==> config.mk <==
export PLATFORM = asap7
export DESIGN_NAME = uart_baud_gen
export DESIGN_NICKNAME = d
export VERILOG_FILES = /design/src/rtl/uart_baud_gen.sv
export SDC_FILE = /design/constraint.sdc
export NUM_CORES = 1
export LEC_CHECK = 0
export BUFFER_PORTS_ARGS = -buffer_cell BUFx2_ASAP7_75t_R
export CAP_MARGIN = 20
export CORE_ASPECT_RATIO = 1.4
export CORE_MARGIN = 2
export CORE_UTILIZATION = 61
export CORNER = TC
export DETAILED_ROUTE_END_ITERATION = 6
export PLACE_DENSITY = 0.85
export SLEW_MARGIN = 20
export SYNTH_ARGS = -nofsm -noshare
export SYNTH_HDL_FRONTEND = slang
export SYNTH_SLANG_ARGS = --single-unit
==> constraint.sdc <==
# times in ps, capacitances in fF
create_clock -name i_clk -period 620 [get_ports i_clk]
set_clock_uncertainty 15 [all_clocks]
set_input_delay 31 -clock i_clk [delete_from_list [all_inputs] [get_ports i_clk]]
set_output_delay 31 -clock i_clk [all_outputs]
set_load 5 [all_outputs]
==> src/rtl/uart_baud_gen.sv <==
// UART baud-rate generator: fractional-divisor oversample tick plus a bit tick
// every OVERSAMPLE oversample ticks. Divisor updates take effect only at period
// boundaries (tick reload, sync, or while disabled). A sync pulse re-phases the
// bit counter so RX can centre its sampling on a detected start bit.
module uart_baud_gen #(
    parameter int CNT_WIDTH    = 16,
    parameter int FRAC_BITS    = 4,
    parameter int OVERSAMPLE   = 16,
    parameter int SYNC_TO_HALF = 1,
    parameter int RESET_DIV    = 27
) (
    input  logic                 i_clk,
    input  logic                 i_rst_n,
    input  logic                 i_en,
    input  logic                 i_sync,
    input  logic                 i_div_load,
    input  logic [CNT_WIDTH-1:0] i_div_int,
    input  logic [FRAC_BITS-1:0] i_div_frac,
    output logic                 o_tick,
    output logic                 o_bit_tick,
    output logic                 o_div_pending
);

    localparam int OS_W = (OVERSAMPLE > 2) ? $clog2(OVERSAMPLE) : 1;
    localparam logic [CNT_WIDTH-1:0] RESET_INT = CNT_WIDTH'(RESET_DIV);
    localparam logic [CNT_WIDTH-1:0] MIN_DIV   = CNT_WIDTH'(2);
    localparam logic [OS_W-1:0]      OS_LAST   = OS_W'(OVERSAMPLE - 1);
    localparam logic [OS_W-1:0]      OS_SYNC   = (SYNC_TO_HALF != 0) ? OS_W'(OVERSAMPLE / 2) : '0;

    logic [CNT_WIDTH-1:0] act_int_reg;
    logic [FRAC_BITS-1:0] act_frac_reg;
    logic [CNT_WIDTH-1:0] pend_int_reg;
    logic [FRAC_BITS-1:0] pend_frac_reg;
    logic                 pend_reg;
    logic [CNT_WIDTH-1:0] cnt_reg;
    logic [FRAC_BITS-1:0] acc_reg;
    logic [OS_W-1:0]      os_reg;

    logic [CNT_WIDTH-1:0] load_int;
    logic [CNT_WIDTH-1:0] sel_int;
    logic [FRAC_BITS-1:0] sel_frac;
    logic [FRAC_BITS:0]   acc_sum;
    logic                 tick_now;

    // Divisor that a period boundary in this cycle would adopt: a same-cycle
    // load wins over an older pending value, which wins over the active one.
    always_comb begin
        load_int = (i_div_int < MIN_DIV) ? MIN_DIV : i_div_int;
        sel_int  = act_int_reg;
        sel_frac = act_frac_reg;
        if (i_div_load) begin
            sel_int  = load_int;
            sel_frac = i_div_frac;
        end else if (pend_reg) begin
            sel_int  = pend_int_reg;
            sel_frac = pend_frac_reg;
        end
        acc_sum = {1'b0, acc_reg} + {1'b0, sel_frac};
    end

    assign tick_now      = (cnt_reg == '0);
    assign o_tick        = i_en & tick_now;
    assign o_bit_tick    = o_tick & (os_reg == OS_LAST);
    assign o_div_pending = i_en & pend_reg;

    // Period counter, fractional accumulator, bit phase and divisor staging.
    always_ff @(posedge i_clk) begin
        if (!i_rst_n) begin
            act_int_reg   <= RESET_INT;
            act_frac_reg  <= '0;
            pend_int_reg  <= RESET_INT;
            pend_frac_reg <= '0;
            pend_reg      <= 1'b0;
            cnt_reg       <= RESET_INT - CNT_WIDTH'(1);
            acc_reg       <= '0;
            os_reg        <= '0;
        end else if (!i_en || i_sync) begin
            // Disabled or re-phased: restart the period with the newest divisor.
            act_int_reg  <= sel_int;
            act_frac_reg <= sel_frac;
            pend_reg     <= 1'b0;
            cnt_reg      <= sel_int - CNT_WIDTH'(1);
            acc_reg      <= '0;
            os_reg       <= i_en ? OS_SYNC : '0;
        end else if (tick_now) begin
            // Period boundary: stretch by one cycle whenever the fraction carries.
            act_int_reg  <= sel_int;
            act_frac_reg <= sel_frac;
            pend_reg     <= 1'b0;
            cnt_reg      <= sel_int - CNT_WIDTH'(1) + CNT_WIDTH'(acc_sum[FRAC_BITS]);
            acc_reg      <= acc_sum[FRAC_BITS-1:0];
            os_reg       <= os_reg + OS_W'(1);
        end else begin
            cnt_reg <= cnt_reg - CNT_WIDTH'(1);
            if (i_div_load) begin
                pend_int_reg  <= load_int;
                pend_frac_reg <= i_div_frac;
                pend_reg      <= 1'b1;
            end
        end
    end

endmodule
==> asap7_excerpts/config.mk <==
# Excerpt of asap7/config.mk
# The design's config.mk overrides what is set with ?=.
export DONT_USE_CELLS          = *x1p*_ASAP7* *xp*_ASAP7*
export DONT_USE_CELLS          += SDF* ICG*
export PLACE_DENSITY ?= 0.60
export MIN_ROUTING_LAYER       ?= M2
export MIN_CLK_ROUTING_LAYER   ?= M4
export MAX_ROUTING_LAYER       ?= M7
==> asap7_excerpts/tech.lef <==
# Excerpt of asap7/lef/asap7_tech_1x_201209.lef
LAYER M1
  TYPE ROUTING ;
  DIRECTION VERTICAL ;
  PITCH 0.036 ;
  WIDTH 0.018 ;
END M1
LAYER M2
  TYPE ROUTING ;
  DIRECTION HORIZONTAL ;
  WIDTH 0.018 ;
  PITCH 0.045 0.036 ;
END M2
LAYER M3
  TYPE ROUTING ;
  DIRECTION VERTICAL ;
  PITCH 0.036 ;
  WIDTH 0.018 ;
END M3
LAYER M4
  TYPE ROUTING ;
  DIRECTION HORIZONTAL ;
  PITCH 0.048 ;
  WIDTH 0.024 ;
END M4
LAYER M5
  TYPE ROUTING ;
  DIRECTION VERTICAL ;
  PITCH 0.048 ;
  WIDTH 0.024 ;
END M5
LAYER M6
  TYPE ROUTING ;
  DIRECTION HORIZONTAL ;
  PITCH 0.064 ;
  WIDTH 0.032 ;
END M6
LAYER M7
  TYPE ROUTING ;
  DIRECTION VERTICAL ;
  PITCH 0.064 ;
  WIDTH 0.032 ;
  TYPE ROUTING ;
  DIRECTION VERTICAL ;
END M7
# Excerpt of asap7/lef/asap7sc7p5t_28_R_1x_220121a.lef
SITE asap7sc7p5t
  CLASS CORE ;
  SIZE 0.054 BY 0.270 ;
END asap7sc7p5t
==> asap7_excerpts/setRC.tcl <==
# Excerpt of asap7/setRC.tcl
# kohm/um and fF/um, for estimates until the routed wires are extracted.
set_layer_rc -layer M2 -resistance 4.62311E-02 -capacitance 1.84542E-01
set_layer_rc -layer M3 -resistance 3.63251E-02 -capacitance 1.53955E-01
set_layer_rc -layer M4 -resistance 2.03083E-02 -capacitance 1.89434E-01
set_layer_rc -layer M5 -resistance 1.93005E-02 -capacitance 1.71593E-01
set_layer_rc -layer M6 -resistance 1.18619E-02 -capacitance 1.76146E-01
set_layer_rc -layer M7 -resistance 1.25311E-02 -capacitance 1.47030E-01
set_wire_rc -signal -resistance 3.23151E-02 -capacitance 1.73323E-01
set_wire_rc -clock -resistance 5.13971E-02 -capacitance 1.44549E-01
==> asap7_excerpts/cells.lib <==
/* Parts of the Liberty data used for synthesis and timing (excerpt, values as in the source). It
   holds, for a selection of cell families, the type with the most instances after synthesis (run
   1). Some cells of the worst setup path after synthesis (run 1) are included. Some of that path's
   arcs have their delay table, with only the index points near the path's slews and loads. Where
   several tables fit an arc's edges, the slowest sets its delay; tables that set no delay on this
   path are left out. The other tables are samples, cut to their first index points. All files have
   the units and conditions of the first. Everything else is left out. */
/* asap7/lib/NLDM/asap7sc7p5t_AO_RVT_TT_nldm_211120.lib.gz */
library (asap7sc7p5t_AO_RVT_TT_nldm_211120) {
  delay_model : table_lookup;
  capacitive_load_unit (1,ff);
  leakage_power_unit : "1pW";
  time_unit : "1ps";
  voltage_unit : "1V";
  nom_temperature : 25;
  nom_voltage : 0.7;
  operating_conditions (PVT_0P7V_25C) {
    process : 1;
    temperature : 25;
    voltage : 0.7;
  }
  cell (AO21x1_ASAP7_75t_R) {
    area : 0.08748;
    leakage_power () {
      value : 121.333;
    }
    pin (Y) {
      direction : output;
      function : "(A1 * A2) + (B)";
    }
    pin (A1) {
      direction : input;
      capacitance : 0.556025;
      rise_capacitance : 0.556025;
      fall_capacitance : 0.547479;
    }
    pin (A2) {
      direction : input;
      capacitance : 0.57002;
      rise_capacitance : 0.57002;
      fall_capacitance : 0.56961;
    }
    pin (B) {
      direction : input;
      capacitance : 0.570737;
      rise_capacitance : 0.56451;
      fall_capacitance : 0.570737;
    }
  }
}
/* asap7/lib/NLDM/asap7sc7p5t_INVBUF_RVT_TT_nldm_220122.lib.gz */
library (asap7sc7p5t_INVBUF_RVT_TT_nldm_211120) {
  lu_table_template (delay_template_7x7_x1) {
    variable_1 : input_net_transition;
    variable_2 : total_output_net_capacitance;
  }
  cell (BUFx2_ASAP7_75t_R) {
    area : 0.0729;
    pin (Y) {
      direction : output;
      function : "A";
      timing () {
        related_pin : "A";
        timing_sense : positive_unate;
        timing_type : combinational;
        cell_fall (delay_template_7x7_x1) {
          index_1 ("20, 40");
          index_2 ("2.88, 5.76, 11.52");
          values ( \
            "26.8191, 32.0155, 41.7962", \
            "33.4216, 38.7057, 48.4234" \
          );
        }
      }
    }
    pin (A) {
      direction : input;
      capacitance : 0.534279;
      rise_capacitance : 0.534279;
      fall_capacitance : 0.53423;
    }
  }
  cell (INVx1_ASAP7_75t_R) {
    area : 0.04374;
    leakage_power () {
      value : 51.1588;
    }
    pin (Y) {
      direction : output;
      function : "!A";
      timing () {
        related_pin : "A";
        timing_sense : negative_unate;
        timing_type : combinational;
        cell_rise (delay_template_7x7_x1) {
          index_1 ("20, 40, 80");
          index_2 ("0.72, 1.44, 2.88, 5.76, 11.52");
          values ( \
            "11.5932, 15.2686, 21.1646, 32.4575, 55.0418", \
            "15.6899, 20.6986, 28.2361, 39.9619, 62.513", \
            "21.0838, 28.1233, 38.7407, 54.3196, 77.9532" \
          );
        }
      }
    }
    pin (A) {
      direction : input;
      capacitance : 0.619928;
      rise_capacitance : 0.619928;
      fall_capacitance : 0.619647;
    }
  }
}
/* asap7/lib/NLDM/asap7sc7p5t_OA_RVT_TT_nldm_211120.lib.gz */
library (asap7sc7p5t_OA_RVT_TT_nldm_211120) {
  lu_table_template (delay_template_7x7_x1) {
    variable_1 : input_net_transition;
    variable_2 : total_output_net_capacitance;
  }
  cell (OA211x2_ASAP7_75t_R) {
    area : 0.11664;
    leakage_power () {
      value : 158.446;
    }
    pin (Y) {
      direction : output;
      function : "(A1 * B * C) + (A2 * B * C)";
    }
    pin (A1) {
      direction : input;
      capacitance : 0.488092;
      rise_capacitance : 0.483123;
      fall_capacitance : 0.488092;
    }
    pin (A2) {
      direction : input;
      capacitance : 0.516908;
      rise_capacitance : 0.516651;
      fall_capacitance : 0.516908;
    }
    pin (B) {
      direction : input;
      capacitance : 0.393812;
      rise_capacitance : 0.393812;
      fall_capacitance : 0.387549;
    }
    pin (C) {
      direction : input;
      capacitance : 0.404454;
      rise_capacitance : 0.404454;
      fall_capacitance : 0.395856;
    }
  }
  cell (OA21x2_ASAP7_75t_R) {
    area : 0.10206;
    pin (Y) {
      direction : output;
      function : "(A1 * B) + (A2 * B)";
      timing () {
        related_pin : "A2";
        timing_sense : positive_unate;
        timing_type : combinational;
        cell_rise (delay_template_7x7_x1) {
          index_1 ("5, 10, 20, 40");
          index_2 ("1.44, 2.88");
          values ( \
            "20.4887, 24.1613", \
            "21.9589, 25.6327", \
            "25.0815, 28.7889", \
            "30.4579, 34.2161" \
          );
        }
      }
    }
    pin (A1) {
      direction : input;
      capacitance : 0.554684;
      rise_capacitance : 0.547145;
      fall_capacitance : 0.554684;
    }
    pin (A2) {
      direction : input;
      capacitance : 0.584891;
      rise_capacitance : 0.583924;
      fall_capacitance : 0.584891;
    }
    pin (B) {
      direction : input;
      capacitance : 0.572654;
      rise_capacitance : 0.572654;
      fall_capacitance : 0.565111;
    }
  }
}
/* asap7/lib/NLDM/asap7sc7p5t_SEQ_RVT_TT_nldm_220123.lib */
library (asap7sc7p5t_SEQ_RVT_TT_nldm_220123) {
  power_lut_template (passive_power_template_7x1) {
    variable_1 : input_transition_time;
  }
  cell (DFFHQNx1_ASAP7_75t_R) {
    area : 0.2916;
    leakage_power () {
      value : 229.737;
    }
    pin (QN) {
      direction : output;
      function : "IQN";
    }
    pin (CLK) {
      direction : input;
      capacitance : 0.474736;
      rise_capacitance : 0.474467;
      fall_capacitance : 0.474736;
      internal_power () {
        when : "(!D * !QN)";
        fall_power (passive_power_template_7x1) {
          index_1 ("5, 10, 20");
          values ( \
            "0.573837, 0.570405, 0.564506" \
          );
        }
      }
    }
    pin (D) {
      direction : input;
      capacitance : 0.558822;
      rise_capacitance : 0.558822;
      fall_capacitance : 0.555706;
    }
    ff (IQN,IQNN) {
      clocked_on : "CLK";
      next_state : "!D";
    }
  }
}
/* asap7/lib/NLDM/asap7sc7p5t_SIMPLE_RVT_TT_nldm_211120.lib.gz */
library (asap7sc7p5t_SIMPLE_RVT_TT_nldm_211120) {
  lu_table_template (delay_template_7x7_x1) {
    variable_1 : input_net_transition;
    variable_2 : total_output_net_capacitance;
  }
  power_lut_template (power_template_7x7_x1) {
    variable_1 : input_transition_time;
    variable_2 : total_output_net_capacitance;
  }
  cell (AND3x1_ASAP7_75t_R) {
    area : 0.08748;
    pin (Y) {
      direction : output;
      function : "(A * B * C)";
      timing () {
        related_pin : "A";
        timing_sense : positive_unate;
        timing_type : combinational;
        cell_rise (delay_template_7x7_x1) {
          index_1 ("10, 20, 40");
          index_2 ("1.44, 2.88");
          values ( \
            "27.0287, 33.423", \
            "29.7847, 36.242", \
            "34.7693, 41.3084" \
          );
        }
      }
    }
    pin (A) {
      direction : input;
      capacitance : 0.589755;
      rise_capacitance : 0.589102;
      fall_capacitance : 0.589755;
    }
    pin (B) {
      direction : input;
      capacitance : 0.553015;
      rise_capacitance : 0.553015;
      fall_capacitance : 0.541101;
    }
    pin (C) {
      direction : input;
      capacitance : 0.55229;
      rise_capacitance : 0.55229;
      fall_capacitance : 0.539277;
    }
  }
  cell (FAx1_ASAP7_75t_R) {
    area : 0.20412;
    pin (CON) {
      direction : output;
      function : "(!A * !B) + (!A * !CI) + (!B * !CI)";
      timing () {
        related_pin : "CI";
        timing_sense : negative_unate;
        timing_type : combinational;
        when : "(A * !B)";
        cell_fall (delay_template_7x7_x1) {
          index_1 ("10, 20, 40, 80, 160");
          index_2 ("0.72, 1.44");
          values ( \
            "15.781, 20.0678", \
            "18.8853, 23.1991", \
            "24.4416, 29.6789", \
            "31.9266, 38.7484", \
            "41.321, 50.6733" \
          );
        }
      }
    }
    pin (SN) {
      direction : output;
      function : "(A * B * !CI) + (A * !B * CI) + (!A * B * CI) + (!A * !B * !CI)";
    }
    pin (A) {
      direction : input;
      capacitance : 1.82696;
      rise_capacitance : 1.82329;
      fall_capacitance : 1.82696;
    }
    pin (B) {
      direction : input;
      capacitance : 1.99671;
      rise_capacitance : 1.99586;
      fall_capacitance : 1.99671;
    }
    pin (CI) {
      direction : input;
      capacitance : 1.49446;
      rise_capacitance : 1.4923;
      fall_capacitance : 1.49446;
    }
  }
  cell (NAND2x1_ASAP7_75t_R) {
    area : 0.08748;
    leakage_power () {
      value : 91.2355;
    }
    pin (Y) {
      direction : output;
      function : "(!A) + (!B)";
      internal_power () {
        related_pin : "B";
        rise_power (power_template_7x7_x1) {
          index_1 ("5, 10");
          index_2 ("0.72, 1.44, 2.88");
          values ( \
            "0.193895, 0.201608, 0.207855", \
            "0.186267, 0.19231, 0.1993" \
          );
        }
      }
    }
    pin (A) {
      direction : input;
      capacitance : 0.990183;
      rise_capacitance : 0.990183;
      fall_capacitance : 0.953971;
    }
    pin (B) {
      direction : input;
      capacitance : 0.990331;
      rise_capacitance : 0.988843;
      fall_capacitance : 0.990331;
    }
  }
  cell (OR2x2_ASAP7_75t_R) {
    area : 0.08748;
    pin (Y) {
      direction : output;
      function : "(A) + (B)";
      timing () {
        related_pin : "B";
        timing_sense : positive_unate;
        timing_type : combinational;
        cell_fall (delay_template_7x7_x1) {
          index_1 ("20, 40, 80");
          index_2 ("1.44, 2.88, 5.76");
          values ( \
            "27.3217, 30.7461, 36.4453", \
            "33.2661, 36.7419, 42.4701", \
            "41.655, 45.286, 51.1951" \
          );
        }
      }
    }
    pin (A) {
      direction : input;
      capacitance : 0.506717;
      rise_capacitance : 0.495458;
      fall_capacitance : 0.506717;
    }
    pin (B) {
      direction : input;
      capacitance : 0.520764;
      rise_capacitance : 0.520764;
      fall_capacitance : 0.519559;
    }
  }
}
## Cells and area after synthesis (run 1), for the excerpt's cell types

Instances and area:

| library cell | number | total area (sq um) |
|---|---|---|
| NAND2x1 | 72 | 6.299 |
| DFFHQNx1 | 65 | 18.954 |
| OA211x2 | 54 | 6.299 |
| AO21x1 | 30 | 2.624 |
| INVx1 | 29 | 1.268 |
| BUFx2 | 25 | 1.822 |
| OA21x2 | 20 | 2.041 |
| AND3x1 | 20 | 1.750 |
| OR2x2 | 9 | 0.787 |
| FAx1 | 3 | 0.612 |
| types not in the excerpt (30) | 158 | 19.770 |
| all cells | 485 | 62.227 |

## Slew, load and delay along the worst setup path after synthesis (run 1)

OpenSTA, ideal clock, no wires.

- Path type: input to register
- Arrival at the input port: 31.0 ps

Arc by arc:

| library cell | pins | edge in and out | input slew (ps) | load (fF) | cell delay (ps) | arrival at the output (ps) |
|---|---|---|---|---|---|---|
| BUFx3 | A to Y | rise to rise | 0.0 | 4.83 | 18.8 | 49.8 |
| BUFx2 | A to Y | rise to rise | 18.4 | 7.96 | 35.4 | 85.3 |
| BUFx2 | A to Y | rise to rise | 38.4 | 9.03 | 43.2 | 128.5 |
| BUFx2 | A to Y | rise to rise | 43.3 | 8.27 | 42.8 | 171.3 |
| AOI21x1 | A1 to Y | rise to fall | 40.2 | 3.12 | 25.9 | 197.1 |
| OR2x2 | B to Y | fall to fall | 30.7 | 1.49 | 30.6 | 227.8 |
| FAx1 | CI to CON | fall to rise | 11.8 | 1.49 | 26.9 | 254.6 |
| FAx1 | CI to CON | rise to fall | 48.1 | 0.62 | 25.2 | 279.8 |
| INVx1 | A to Y | fall to rise | 29.8 | 1.49 | 18.2 | 298.0 |
| FAx1 | CI to CON | rise to fall | 21.0 | 0.53 | 18.0 | 316.1 |
| BUFx2 | A to Y | fall to fall | 23.3 | 5.07 | 31.9 | 347.9 |
| INVx1 | A to Y | fall to rise | 21.6 | 3.22 | 23.1 | 371.0 |
| AND3x1 | A to Y | rise to rise | 32.3 | 1.50 | 33.1 | 404.1 |
| AND5x2 | D to Y | rise to rise | 20.0 | 2.14 | 44.6 | 448.7 |
| AND3x1 | B to Y | rise to rise | 20.0 | 0.58 | 25.7 | 474.4 |
| OA21x2 | A2 to Y | rise to rise | 12.1 | 0.58 | 20.4 | 494.8 |
| OA21x2 | A2 to Y | rise to rise | 8.7 | 0.56 | 19.3 | 514.1 |

- Data arrival time: 514.1 ps
- Required time: 587.1 ps
- Slack: 72.9 ps

==> flow_metrics.env, run 1 <==
export IMPL_synth_area_top_cells="DFFHQNx1 30%, NAND2x1 10%, OA211x2 10%"
export IMPL_routabilityCongestion=0.544
export IMPL_num_antenna_cells=0
export IMPL_avgSynthCellArea_um2=0.128
export IMPL_area_growth_pct=10.1
export IMPL_yosys_area_share_adder=0.00984
export IMPL_synth_nets=513
export IMPL_synth_area_leader_cell="DFFHQNx1"
export IMPL_clock_sinks=65
export IMPL_grt_max_degree=53
export IMPL_die_w_um=12.5
export IMPL_cts_root_buf="BUFx4"
export IMPL_grt_overflow_total=0
export IMPL_drt_wl_total_um=1200
export IMPL_cts_max_path_buffers=2
export IMPL_powerDensity_nw_per_um2=4670
export IMPL_setup_viol=0
export IMPL_ctsHoldBuffers=18
export IMPL_status="complete, no violations"
export IMPL_first_pass_iters=3
export IMPL_slowest_delay_ps=58
export IMPL_hold_violations=0
export IMPL_critPathKind="reg2reg"
export IMPL_synth_xor_area_frac=0.0804
export IMPL_dp_hpwl_um=865
export IMPL_max_cap_violations=0
export IMPL_critPathArrivalTime_ps=545
export IMPL_synth_seq_cells=65
export IMPL_synth_ff_type="DFFHQNx1"
export IMPL_synth_compound_area_frac=0.268
export IMPL_critPathSlowestCell="DFFHQNx1"
export IMPL_io_buffers=27
export IMPL_ys_seq_area_frac=0.305
export IMPL_ys_warn_count=1
export IMPL_clk_latency_ps=64
export IMPL_tightest_slew_ps=167
export IMPL_postCtsSetupBuffers=0
export IMPL_globalRouteTotalUtil=0.0731
export IMPL_boundaryPins=28
export IMPL_layout_nets=547
export IMPL_p_sw_mw=0.0867
export IMPL_path_cells="BUFx3 > NAND2x1 > OA211x2 > AOI21x1 > FAx1 > FAx1 > INVx1 > FAx1 > BUFx3 > INVx1 > AND3x1 > AND5x2 > AND3x1 > OA21x2 > OA21x2"
export IMPL_grt_pass1_wl_um=1900
export IMPL_crit_required_ps=656
export IMPL_row_count=43
export IMPL_cp_common_cell="FAx1"
export IMPL_final_util=0.696
export IMPL_switching_share=0.271
export IMPL_synth_most_common_cell="NAND2x1"
export IMPL_cts_buffers=9
export IMPL_synth_area_um2=62.2
export IMPL_peakVddDrop_uv=1950
export IMPL_fin_ws_ps=111
export IMPL_slew_headroom=0.479
export IMPL_async_reset_ff_frac=0
export IMPL_holdWs_ps=0.990
export IMPL_p_comb_frac=0.213
export IMPL_post_drt_wl_per_cell_um=1.96
export IMPL_regArea_um2=19.0
export IMPL_multi_input_area_um2=39.5
export IMPL_die_h_um=16.0
export IMPL_initial_core_util=0.632
export IMPL_cts_resized=0
export IMPL_netlist_instances=485
export IMPL_path_buf_inv=4
export IMPL_endpoint_kind="register"
export IMPL_crit_fanout=32
export IMPL_dieArea_um2=200
export IMPL_pwr_share_seq=0.438
export IMPL_path_delay_family="simple AND/OR/NAND/NOR gates"
export IMPL_drc=0
export IMPL_synth_comb_area_leader="simple AND/OR/NAND/NOR gates"
export IMPL_rsz0062_at_grt="no"
export IMPL_grt_pass1_vias=4000
export IMPL_min_path_type="in2reg"
export IMPL_nFillCells=519
export IMPL_period_minus_slack_ps=509
export IMPL_drtIter0Drc=93
export IMPL_ys_types=40
export IMPL_synth_top_area_frac=0.305
export IMPL_post_route_period_util=0.822
export IMPL_wl_m2_um=428
export IMPL_place_area_um2=64.8
export IMPL_path_clk_slew_ps=24
export IMPL_synth_top_cells_by_count="72 x NAND2x1, 65 x DFFHQNx1, 54 x OA211x2, 30 x AO21x1, 29 x INVx1"
export IMPL_startpoint_type="register"
export IMPL_final_setup_tns_ps=0
export IMPL_final_area_um2=68.5
export IMPL_postRouteAntennaNets=0
export IMPL_vias_per_cell=7.34
export IMPL_p_leak_nw=57.3
export IMPL_finalMaxSlewViolations=0
export IMPL_m4_length_um=88
export IMPL_drive_above_1_share=0.416
export IMPL_intPower_mw=0.233
export IMPL_fmax_mhz=1960
export IMPL_clockPowerShare=0.350
export IMPL_dp_slack_ps=110
export IMPL_cts_tree="done"
export IMPL_synthSimpleGateAreaFrac=0.277
export IMPL_htree_num_levels=3
export IMPL_dr_total_vias=4477
export IMPL_core_um2=98.4
export IMPL_wl_m3_um=629
worst paths after layout:
| path | end | cells after the start | slack [ps] | startpoint |
|---|---|---|---|---|
| max | cnt_reg[15]$_SDFF_PN0_ | 15 | 111 | pend_reg$_SDFFE_PP0P_ |
| min | acc_reg[2]$_SDFFE_PP0P_ | 4 | 1 | i_en |
| max reg2reg | cnt_reg[15]$_SDFF_PN0_ | 15 | 111 | pend_reg$_SDFFE_PP0P_ |
| min reg2reg | acc_reg[2]$_SDFFE_PP0P_ | 1 | 39 | acc_reg[2]$_SDFFE_PP0P_ |
cells by family after synthesis:
family | Yosys count
flops | 65
buf+inv | 60
simple gates | 179
compound gates | 147
xor+xnor | 31
fa+ha+maj | 3
worst min-delay path: cells and delay by family:
family                 cells  cell delay [ps]
AO/OA/AOI/OAI              1               10
buffers and inverters      1               21
AND/OR/NAND/NOR            2               33
routing by layer:
layer	vias up	GRT usage	share of wire
M7	-	0	0
M6	0	0	0
M5	0	0.0299	0.043
M4	35	0.0149	0.073
M3	221	0.155	0.53
M2	2450	0.154	0.36
M1	1771	-	-
cells in the final DEF, fill, tap and decap left out, types with 18 or more instances in the layout:
cell,Yosys,final
AOI21x1,18,18
XNOR2x2,25,25
AO21x1,30,30
OA21x2,20,20
AND3x1,20,20
NAND2x1,72,72
BUFx2,25,49
INVx1,29,29
DFFHQNx1,65,65
OA211x2,54,54
AND2x2,25,25
power groups by stage:
stage | Sequential [mW] | Combinational (mW) | Clock, mW
after detailed placement | 0.145 | 0.0651 | 0
final | 0.140 | 0.0679 | 0.112
after global routing | 0.140 | 0.0707 | 0.116
after floorplan | 0.144 | 0.0581 | 0
after global placement | 0.145 | 0.0643 | 0
after CTS | 0.140 | 0.0672 | 0.112
layout make-up:
| cell class | count | area share |
|---|---|---|
| Inverter | 30 | 0.0194 |
| Clock buffer | 14 | 0.0298 |
| Timing Repair Buffer | 53 | 0.0583 |
| Tap cell | 86 | 0.0366 |
| Sequential cell | 65 | 0.277 |
| Clock inverter | 2 | 0.00213 |
| Multi-Input combinational cell | 360 | 0.577 |
metrics by stage:
stage	power [mW]	std cells
CTS	0.319	607
global route	0.327	610
floorplan	0.202	485
finish	0.320	610
global placement	0.209	573
detailed placement	0.210	573
(Power assumes the default switching activity.)
==> inputs of run 2 (changes only) <==
--- a/config.mk
+++ b/config.mk
@@ -5,14 +5,15 @@
 export SDC_FILE = /design/constraint.sdc
 export NUM_CORES = 1
 export LEC_CHECK = 0
+export ABC_AREA = 1
 export BUFFER_PORTS_ARGS = -buffer_cell BUFx2_ASAP7_75t_R
 export CAP_MARGIN = 20
 export CORE_ASPECT_RATIO = 1.4
 export CORE_MARGIN = 2
-export CORE_UTILIZATION = 61
+export CORE_UTILIZATION = 56
 export CORNER = TC
 export DETAILED_ROUTE_END_ITERATION = 6
-export PLACE_DENSITY = 0.85
+export PLACE_DENSITY = 0.82
 export SLEW_MARGIN = 20
 export SYNTH_ARGS = -nofsm -noshare
 export SYNTH_HDL_FRONTEND = slang
==> constraint.sdc (replaced) <==
# times in ps, capacitances in fF
create_clock -name i_clk -period 445 [get_ports i_clk]
set_clock_uncertainty 15 [all_clocks]
set_input_delay 22.25 -clock i_clk [delete_from_list [all_inputs] [get_ports i_clk]]
set_output_delay 22.25 -clock i_clk [all_outputs]
set_load 5 [all_outputs]
==> flow_metrics.env, run 2 <==
export IMPL_status="complete, but fails checks"
export IMPL_violations="hold timing, setup timing"
export IMPL_die_w_um=13.4
export IMPL_area_growth_pct=19.6
export IMPL_synth_area_top_cells="DFFHQNx1 27%, AOI21x1 12%, NAND2x1 8.2%"
export IMPL_finalMaxSlewViolations=0
export IMPL_endpoint_kind="output pin"
export IMPL_dr_total_vias=5057
export IMPL_synth_comb_area_leader="compound AO/OA/AOI/OAI gates"
export IMPL_cts_tree="done"
export IMPL_drive_above_1_share=0.387
export IMPL_vias_per_cell=6.45
export IMPL_path_clk_slew_ps=24
export IMPL_drc=0
export IMPL_io_buffers=27
export IMPL_post_drt_wl_per_cell_um=1.75
export IMPL_cts_max_path_buffers=2
export IMPL_mostFrequentLayoutCells="70 x AOI21x1, 70 x BUFx2, 65 x DFFHQNx1, 61 x NAND2x1"
export IMPL_peakVddDrop_uv=1760
export IMPL_grt_overflow_total=0
export IMPL_dieArea_um2=229
export IMPL_hold_violations=1
export IMPL_globalRouteTotalUtil=0.0730
export IMPL_synth_compound_area_frac=0.307
export IMPL_p_sw_mw=0.141
export IMPL_fin_ws_ps=-2.71
export IMPL_startpoint_type="register"
export IMPL_pwr_share_seq=0.430
export IMPL_async_reset_ff_frac=0
export IMPL_synth_most_common_cell="AOI21x1"
export IMPL_whs_path_depth=5
export IMPL_p_comb_frac=0.287
export IMPL_htree_num_levels=3
export IMPL_row_count=48
export IMPL_dp_slack_ps=-15.9
export IMPL_rr_worst_depth=15
export IMPL_period_minus_slack_ps=448
export IMPL_ys_seq_area_frac=0.275
export IMPL_min_path_type="in2reg"
export IMPL_synth_ff_type="DFFHQNx1"
export IMPL_synth_nets=596
export IMPL_cts_root_buf="BUFx4"
export IMPL_yosys_area_share_adder=0.00888
export IMPL_cts_buffers=9
export IMPL_synth_seq_cells=65
export IMPL_synth_top_cells_by_count="70 x AOI21x1, 65 x DFFHQNx1, 65 x NAND2x1, 63 x INVx1, 60 x AO21x1"
export IMPL_drt_wl_total_um=1370
export IMPL_min_to="cnt_reg[12]$_SDFF_PN0_"
export IMPL_r2r_start="pend_reg$_SDFFE_PP0P_"
export IMPL_tightest_slew_ps=193
export IMPL_clockPowerShare=0.283
export IMPL_layout_nets=711
export IMPL_synth_area_um2=68.9
export IMPL_regArea_um2=19.0
export IMPL_drtIter0Drc=65
export IMPL_timing_rr_end="cnt_reg[10]$_SDFF_PN0_"
export IMPL_powerDensity_nw_per_um2=5440
export IMPL_first_pass_iters=3
export IMPL_dp_hpwl_um=1010
export IMPL_grt_pass1_wl_um=2260
export IMPL_ys_warn_count=1
export IMPL_crit_required_ps=408
export IMPL_fmax_mhz=2230
export IMPL_num_antenna_cells=0
export IMPL_synth_xor_area_frac=0.0514
export IMPL_multi_input_area_um2=44.7
export IMPL_clock_sinks=65
export IMPL_nFillCells=588
export IMPL_crit_fanout=4
export IMPL_p_leak_nw=70.3
export IMPL_post_route_period_util=1.01
export IMPL_max_cap_violations=0
export IMPL_clk_latency_ps=64
export IMPL_switching_share=0.315
export IMPL_synthSimpleGateAreaFrac=0.275
export IMPL_setup_viol=1
export IMPL_critPathKind="reg2out"
export IMPL_rsz0062_at_grt="yes"
export IMPL_critPathArrivalTime_ps=410
export IMPL_routabilityCongestion=0.560
export IMPL_synth_top_area_frac=0.275
export IMPL_postRouteAntennaNets=0
export IMPL_intPower_mw=0.307
export IMPL_boundaryPins=28
export IMPL_avgSynthCellArea_um2=0.121
export IMPL_final_area_um2=82.4
export IMPL_place_area_um2=74.6
export IMPL_synth_area_leader_cell="DFFHQNx1"
export IMPL_grt_pass1_vias=4869
export IMPL_netlist_instances=568
export IMPL_die_h_um=17.1
export IMPL_grt_max_degree=36
export IMPL_holdWs_ps=-0.874
export IMPL_min_from="i_en"
export IMPL_initial_core_util=0.573
export IMPL_r2r_setup_slack_ps=5
export IMPL_ys_types=35
export IMPL_slew_headroom=0.398
export IMPL_core_um2=120
[run 2: cells by family after synthesis]
| group | after synthesis |
|---|---|
| DFF | 65 |
| adders and majority gates | 3 |
| buffers and inverters | 97 |
| xor gates and xnor gates | 22 |
| and+or+nand+nor | 187 |
| AOI/OAI and AO/OA | 194 |
[run 2: how the worst max path moves through the flow]
stage	cells after the start	slack, ps	to	start
after floorplan	19	-63	cnt_reg[10]$_SDFF_PN0_	pend_reg$_SDFFE_PP0P_
after global placement	15	-7	pend_int_reg[1]$_SDFFE_PN1P_	cnt_reg[0]$_SDFF_PN0_
after detailed placement	15	-16	pend_int_reg[1]$_SDFFE_PN1P_	cnt_reg[0]$_SDFF_PN0_
after CTS	15	-13	o_bit_tick	cnt_reg[1]$_SDFF_PN1_
after global routing	15	-20	o_bit_tick	cnt_reg[0]$_SDFF_PN0_
final	15	-3	o_bit_tick	cnt_reg[0]$_SDFF_PN0_
[run 2: cell type report]
type                    count  share of cell area
clock buffers              15              0.0196
clock inverters             1            0.000884
inverters                  69              0.0401
multi-input cells         406               0.543
flip-flops and latches     65               0.230
well taps                  96              0.0340
repair buffers            132               0.133
[run 2: what timing repair did]
action / 4_1_cts / 5_1_grt
hold endpoints to repair: 38 / 1
setup endpoints to repair: 38 / 35
pin swaps: 6 / 30
resized for setup: 2 / 16
setup buffers: 9 / 17
hold buffers: 41 / 1
[run 2: power groups by stage]
stage	registers [mW]	clock network [mW]	logic (mW)
floorplan	0.199	0	0.0977
detailed placement	0.200	0	0.117
global route	0.194	0.132	0.134
CTS	0.193	0.126	0.125
global placement	0.200	0	0.115
finish	0.193	0.127	0.129
[run 2: metrics by stage]
step | total power, mW | hold slack (ps) | utilization | TNS (ps) | instances
floorplan | 0.297 | 16.5 | - | -707 | 568
global placement | 0.315 | 35.7 | 0.620 | -21.2 | 700
detailed placement | 0.316 | 36.6 | 0.620 | -223 | 700
CTS | 0.444 | 0.0521 | 0.665 | -15.4 | 766
global route | 0.460 | 0.529 | 0.685 | -80.0 | 784
finish | 0.449 | -0.874 | 0.685 | -2.71 | 784
[run 2: metal layers]
layer  track usage  wire length (um)  share of wire  up-vias
M1               -                 -              -     2071
M2           0.147               473           0.34     2733
M3           0.167               783           0.57      222
M4          0.0160                87          0.063       31
M5          0.0186                30          0.022        0
M6               0                 0              0        0
M7               0                 0              0        -
[run 2: worst max-delay path: stages (launching register included)]
cell	delay (ps)
DFFHQNx1	63
NAND2x2	23
NOR2x2	13
AND3x2	22
AND2x4	21
NAND2x2	14
NOR2x2	17
NAND3x2	20
NOR3x2	20
NAND3x2	25
NOR2x2	19
NAND2x2	15
BUFx6f	20
NOR2x1	10
AND3x1	18
BUFx3	23
==> inputs of run 3 (changes only) <==
--- a/config.mk
+++ b/config.mk
@@ -9,7 +9,7 @@
 export BUFFER_PORTS_ARGS = -buffer_cell BUFx2_ASAP7_75t_R
 export CAP_MARGIN = 20
 export CORE_ASPECT_RATIO = 1.4
-export CORE_MARGIN = 2
+export CORE_MARGIN = 1.2
 export CORE_UTILIZATION = 56
 export CORNER = TC
 export DETAILED_ROUTE_END_ITERATION = 6
==> flow_metrics.env, run 3 (synthesis results as in run 2) <==
export IMPL_routabilityCongestion=0.547
export IMPL_clk_latency_ps=64
export IMPL_layout_nets=700
export IMPL_final_area_um2=82.8
export IMPL_core_um2=120
export IMPL_grt_max_degree=30
export IMPL_fin_ws_ps=-2.83
export IMPL_cts_root_buf="BUFx4"
export IMPL_fmax_mhz=2230
export IMPL_period_minus_slack_ps=448
export IMPL_slew_headroom=0.620
export IMPL_critPathSlowestCell="DFFHQNx1"
export IMPL_post_drt_wl_per_cell_um=1.76
export IMPL_violations="setup timing"
export IMPL_m4_length_um=88
export IMPL_pwr_share_seq=0.364
export IMPL_vias_per_cell=6.62
export IMPL_peakVddDrop_uv=2670
export IMPL_final_common_cell="AOI21x1"
export IMPL_slowest_delay_ps=64
export IMPL_dp_hpwl_um=976
export IMPL_dieArea_um2=183
export IMPL_cts_buffers=9
export IMPL_wl_m3_um=772
export IMPL_htree_num_levels=3
export IMPL_globalRouteTotalUtil=0.0916
export IMPL_area_growth_pct=20.2
export IMPL_min_path_type="in2reg"
export IMPL_finalMaxSlewViolations=0
export IMPL_critPathKind="reg2out"
export IMPL_gr_max_usage_layer="M3"
export IMPL_max_cap_violations=0
export IMPL_drt_wl_total_um=1360
export IMPL_status="complete, but fails checks"
export IMPL_path_clk_slew_ps=26
export IMPL_postRouteAntennaNets=0
export IMPL_num_antenna_cells=0
export IMPL_crit_fanout=3
export IMPL_tightest_slew_ps=122
export IMPL_powerDensity_nw_per_um2=6400
export IMPL_mostFrequentLayoutCells="70 x AOI21x1, 69 x BUFx2, 65 x DFFHQNx1, 61 x NAND2x1, 60 x AO21x1"
export IMPL_place_area_um2=73.7
export IMPL_final_setup_tns_ps=-4.81
export IMPL_boundaryPins=28
export IMPL_drtIter0Drc=59
export IMPL_critPathArrivalTime_ps=411
export IMPL_die_w_um=11.8
export IMPL_intPower_mw=0.381
export IMPL_io_buffers=27
export IMPL_use_m3=0.212
export IMPL_row_count=48
export IMPL_startpoint_type="register"
export IMPL_grt_pass1_wl_um=2220
export IMPL_dr_total_vias=5118
export IMPL_clockPowerShare=0.400
export IMPL_m2_usage=0.187
export IMPL_drive_above_1_share=0.375
export IMPL_grt_util_m4=0.0197
export IMPL_grt_pass1_vias=4790
export IMPL_p_sw_mw=0.149
export IMPL_clock_sinks=65
export IMPL_setup_viol=3
export IMPL_switching_share=0.281
export IMPL_grt_overflow_total=0
export IMPL_rsz0062_at_grt="yes"
export IMPL_drc=0
export IMPL_first_pass_iters=4
export IMPL_hold_violations=0
export IMPL_path_cells="NAND2x2 > NOR2x2 > AND3x2 > AND2x4 > NAND2x2 > NOR2x2 > NAND3x2 > NOR3x2 > NAND3x2 > NOR2x2 > NAND2x2 > BUFx6f > NOR2x1 > AND3x1 > BUFx3"
export IMPL_wl_m2_um=475
export IMPL_endpoint_kind="output pin"
export IMPL_die_h_um=15.5
export IMPL_post_route_period_util=1.01
export IMPL_cts_tree="done"
export IMPL_crit_required_ps=408
export IMPL_p_leak_nw=71.3
export IMPL_cts_max_path_buffers=2
export IMPL_p_comb_frac=0.236
export IMPL_initial_core_util=0.573
-- run 3: cell count changes in the layout (fill, tap and decap cells not counted), moves of 2 or more --
cell / delta
BUFx3: -14
BUFx24: +4
BUFx6f: +3
BUFx4f: -2
INVx3: -2
-- run 3: worst paths after layout --
check / start / end / slack (ps) / cells past startpoint
setup / recovery: cnt_reg[0]$_SDFF_PN0_ / o_bit_tick / -3 / 15
setup reg to reg: pend_reg$_SDFFE_PP0P_ / cnt_reg[7]$_SDFF_PN0_ / -1 / 14
hold / removal: i_div_int[3] / pend_int_reg[3]$_SDFFE_PN1P_ / 2 / 5
hold reg to reg: pend_int_reg[3]$_SDFFE_PN1P_ / pend_int_reg[3]$_SDFFE_PN1P_ / 38 / 1
-- run 3: power by group through the flow --
| stage | Clock (mW) | Combinational (mW) | Sequential [mW] |
|---|---|---|---|
| after global placement | 0 | 0.112 | 0.200 |
| after detailed placement | 0 | 0.113 | 0.200 |
| after floorplan | 0 | 0.0977 | 0.199 |
| after CTS | 0.212 | 0.122 | 0.193 |
| after global routing | 0.217 | 0.130 | 0.194 |
| final | 0.212 | 0.125 | 0.193 |
-- run 3: what timing repair did --
action / 4_1_cts / 5_1_grt
pin swaps: 8 / 27
resized for setup: 3 / 12
endpoints found under the setup margin: 27 / 25
endpoints found under the hold margin: 42 / 2
hold buffers: 42 / 1
setup buffers: 11 / 15
-- run 3: cell type report --
class	instances	area, um2
clock buffers	15	2.99
clock inverters	1	0.102
fillers	584	37.5
inverters	69	3.28
multi-input cells	406	44.7
flip-flops and latches	65	19.0
well taps	96	2.80
repair buffers	121	10.0
-- run 3: stage by stage --
step / setup slack [ps] / instances / power, mW / util / hold WS [ps]
2_1_floorplan: -63.2 / 568 / 0.297 / - / 16.5
3_3_place_gp: -3.68 / 688 / 0.311 / 0.612 / 36.6
3_5_place_dp: -12.7 / 688 / 0.313 / 0.612 / 37.7
4_1_cts: -16.7 / 757 / 0.527 / 0.672 / 0.236
5_1_grt: -20.7 / 773 / 0.541 / 0.688 / 0.337
6_report: -2.83 / 773 / 0.530 / 0.688 / 1.53
-- run 3: critical path: cells and delay by family (launching register included) --
family / cells / cell delay (ps)
DFF: 1 / 64
buffers and inverters: 2 / 43
and+or+nand+nor: 13 / 234
-- run 3: metal layers --
layer | up-vias | share of wire
M2 | 2834 | 0.35
M4 | 26 | 0.065
M6 | 0 | 0
M3 | 210 | 0.57
M1 | 2048 | -
M7 | - | 0
M5 | 0 | 0.018
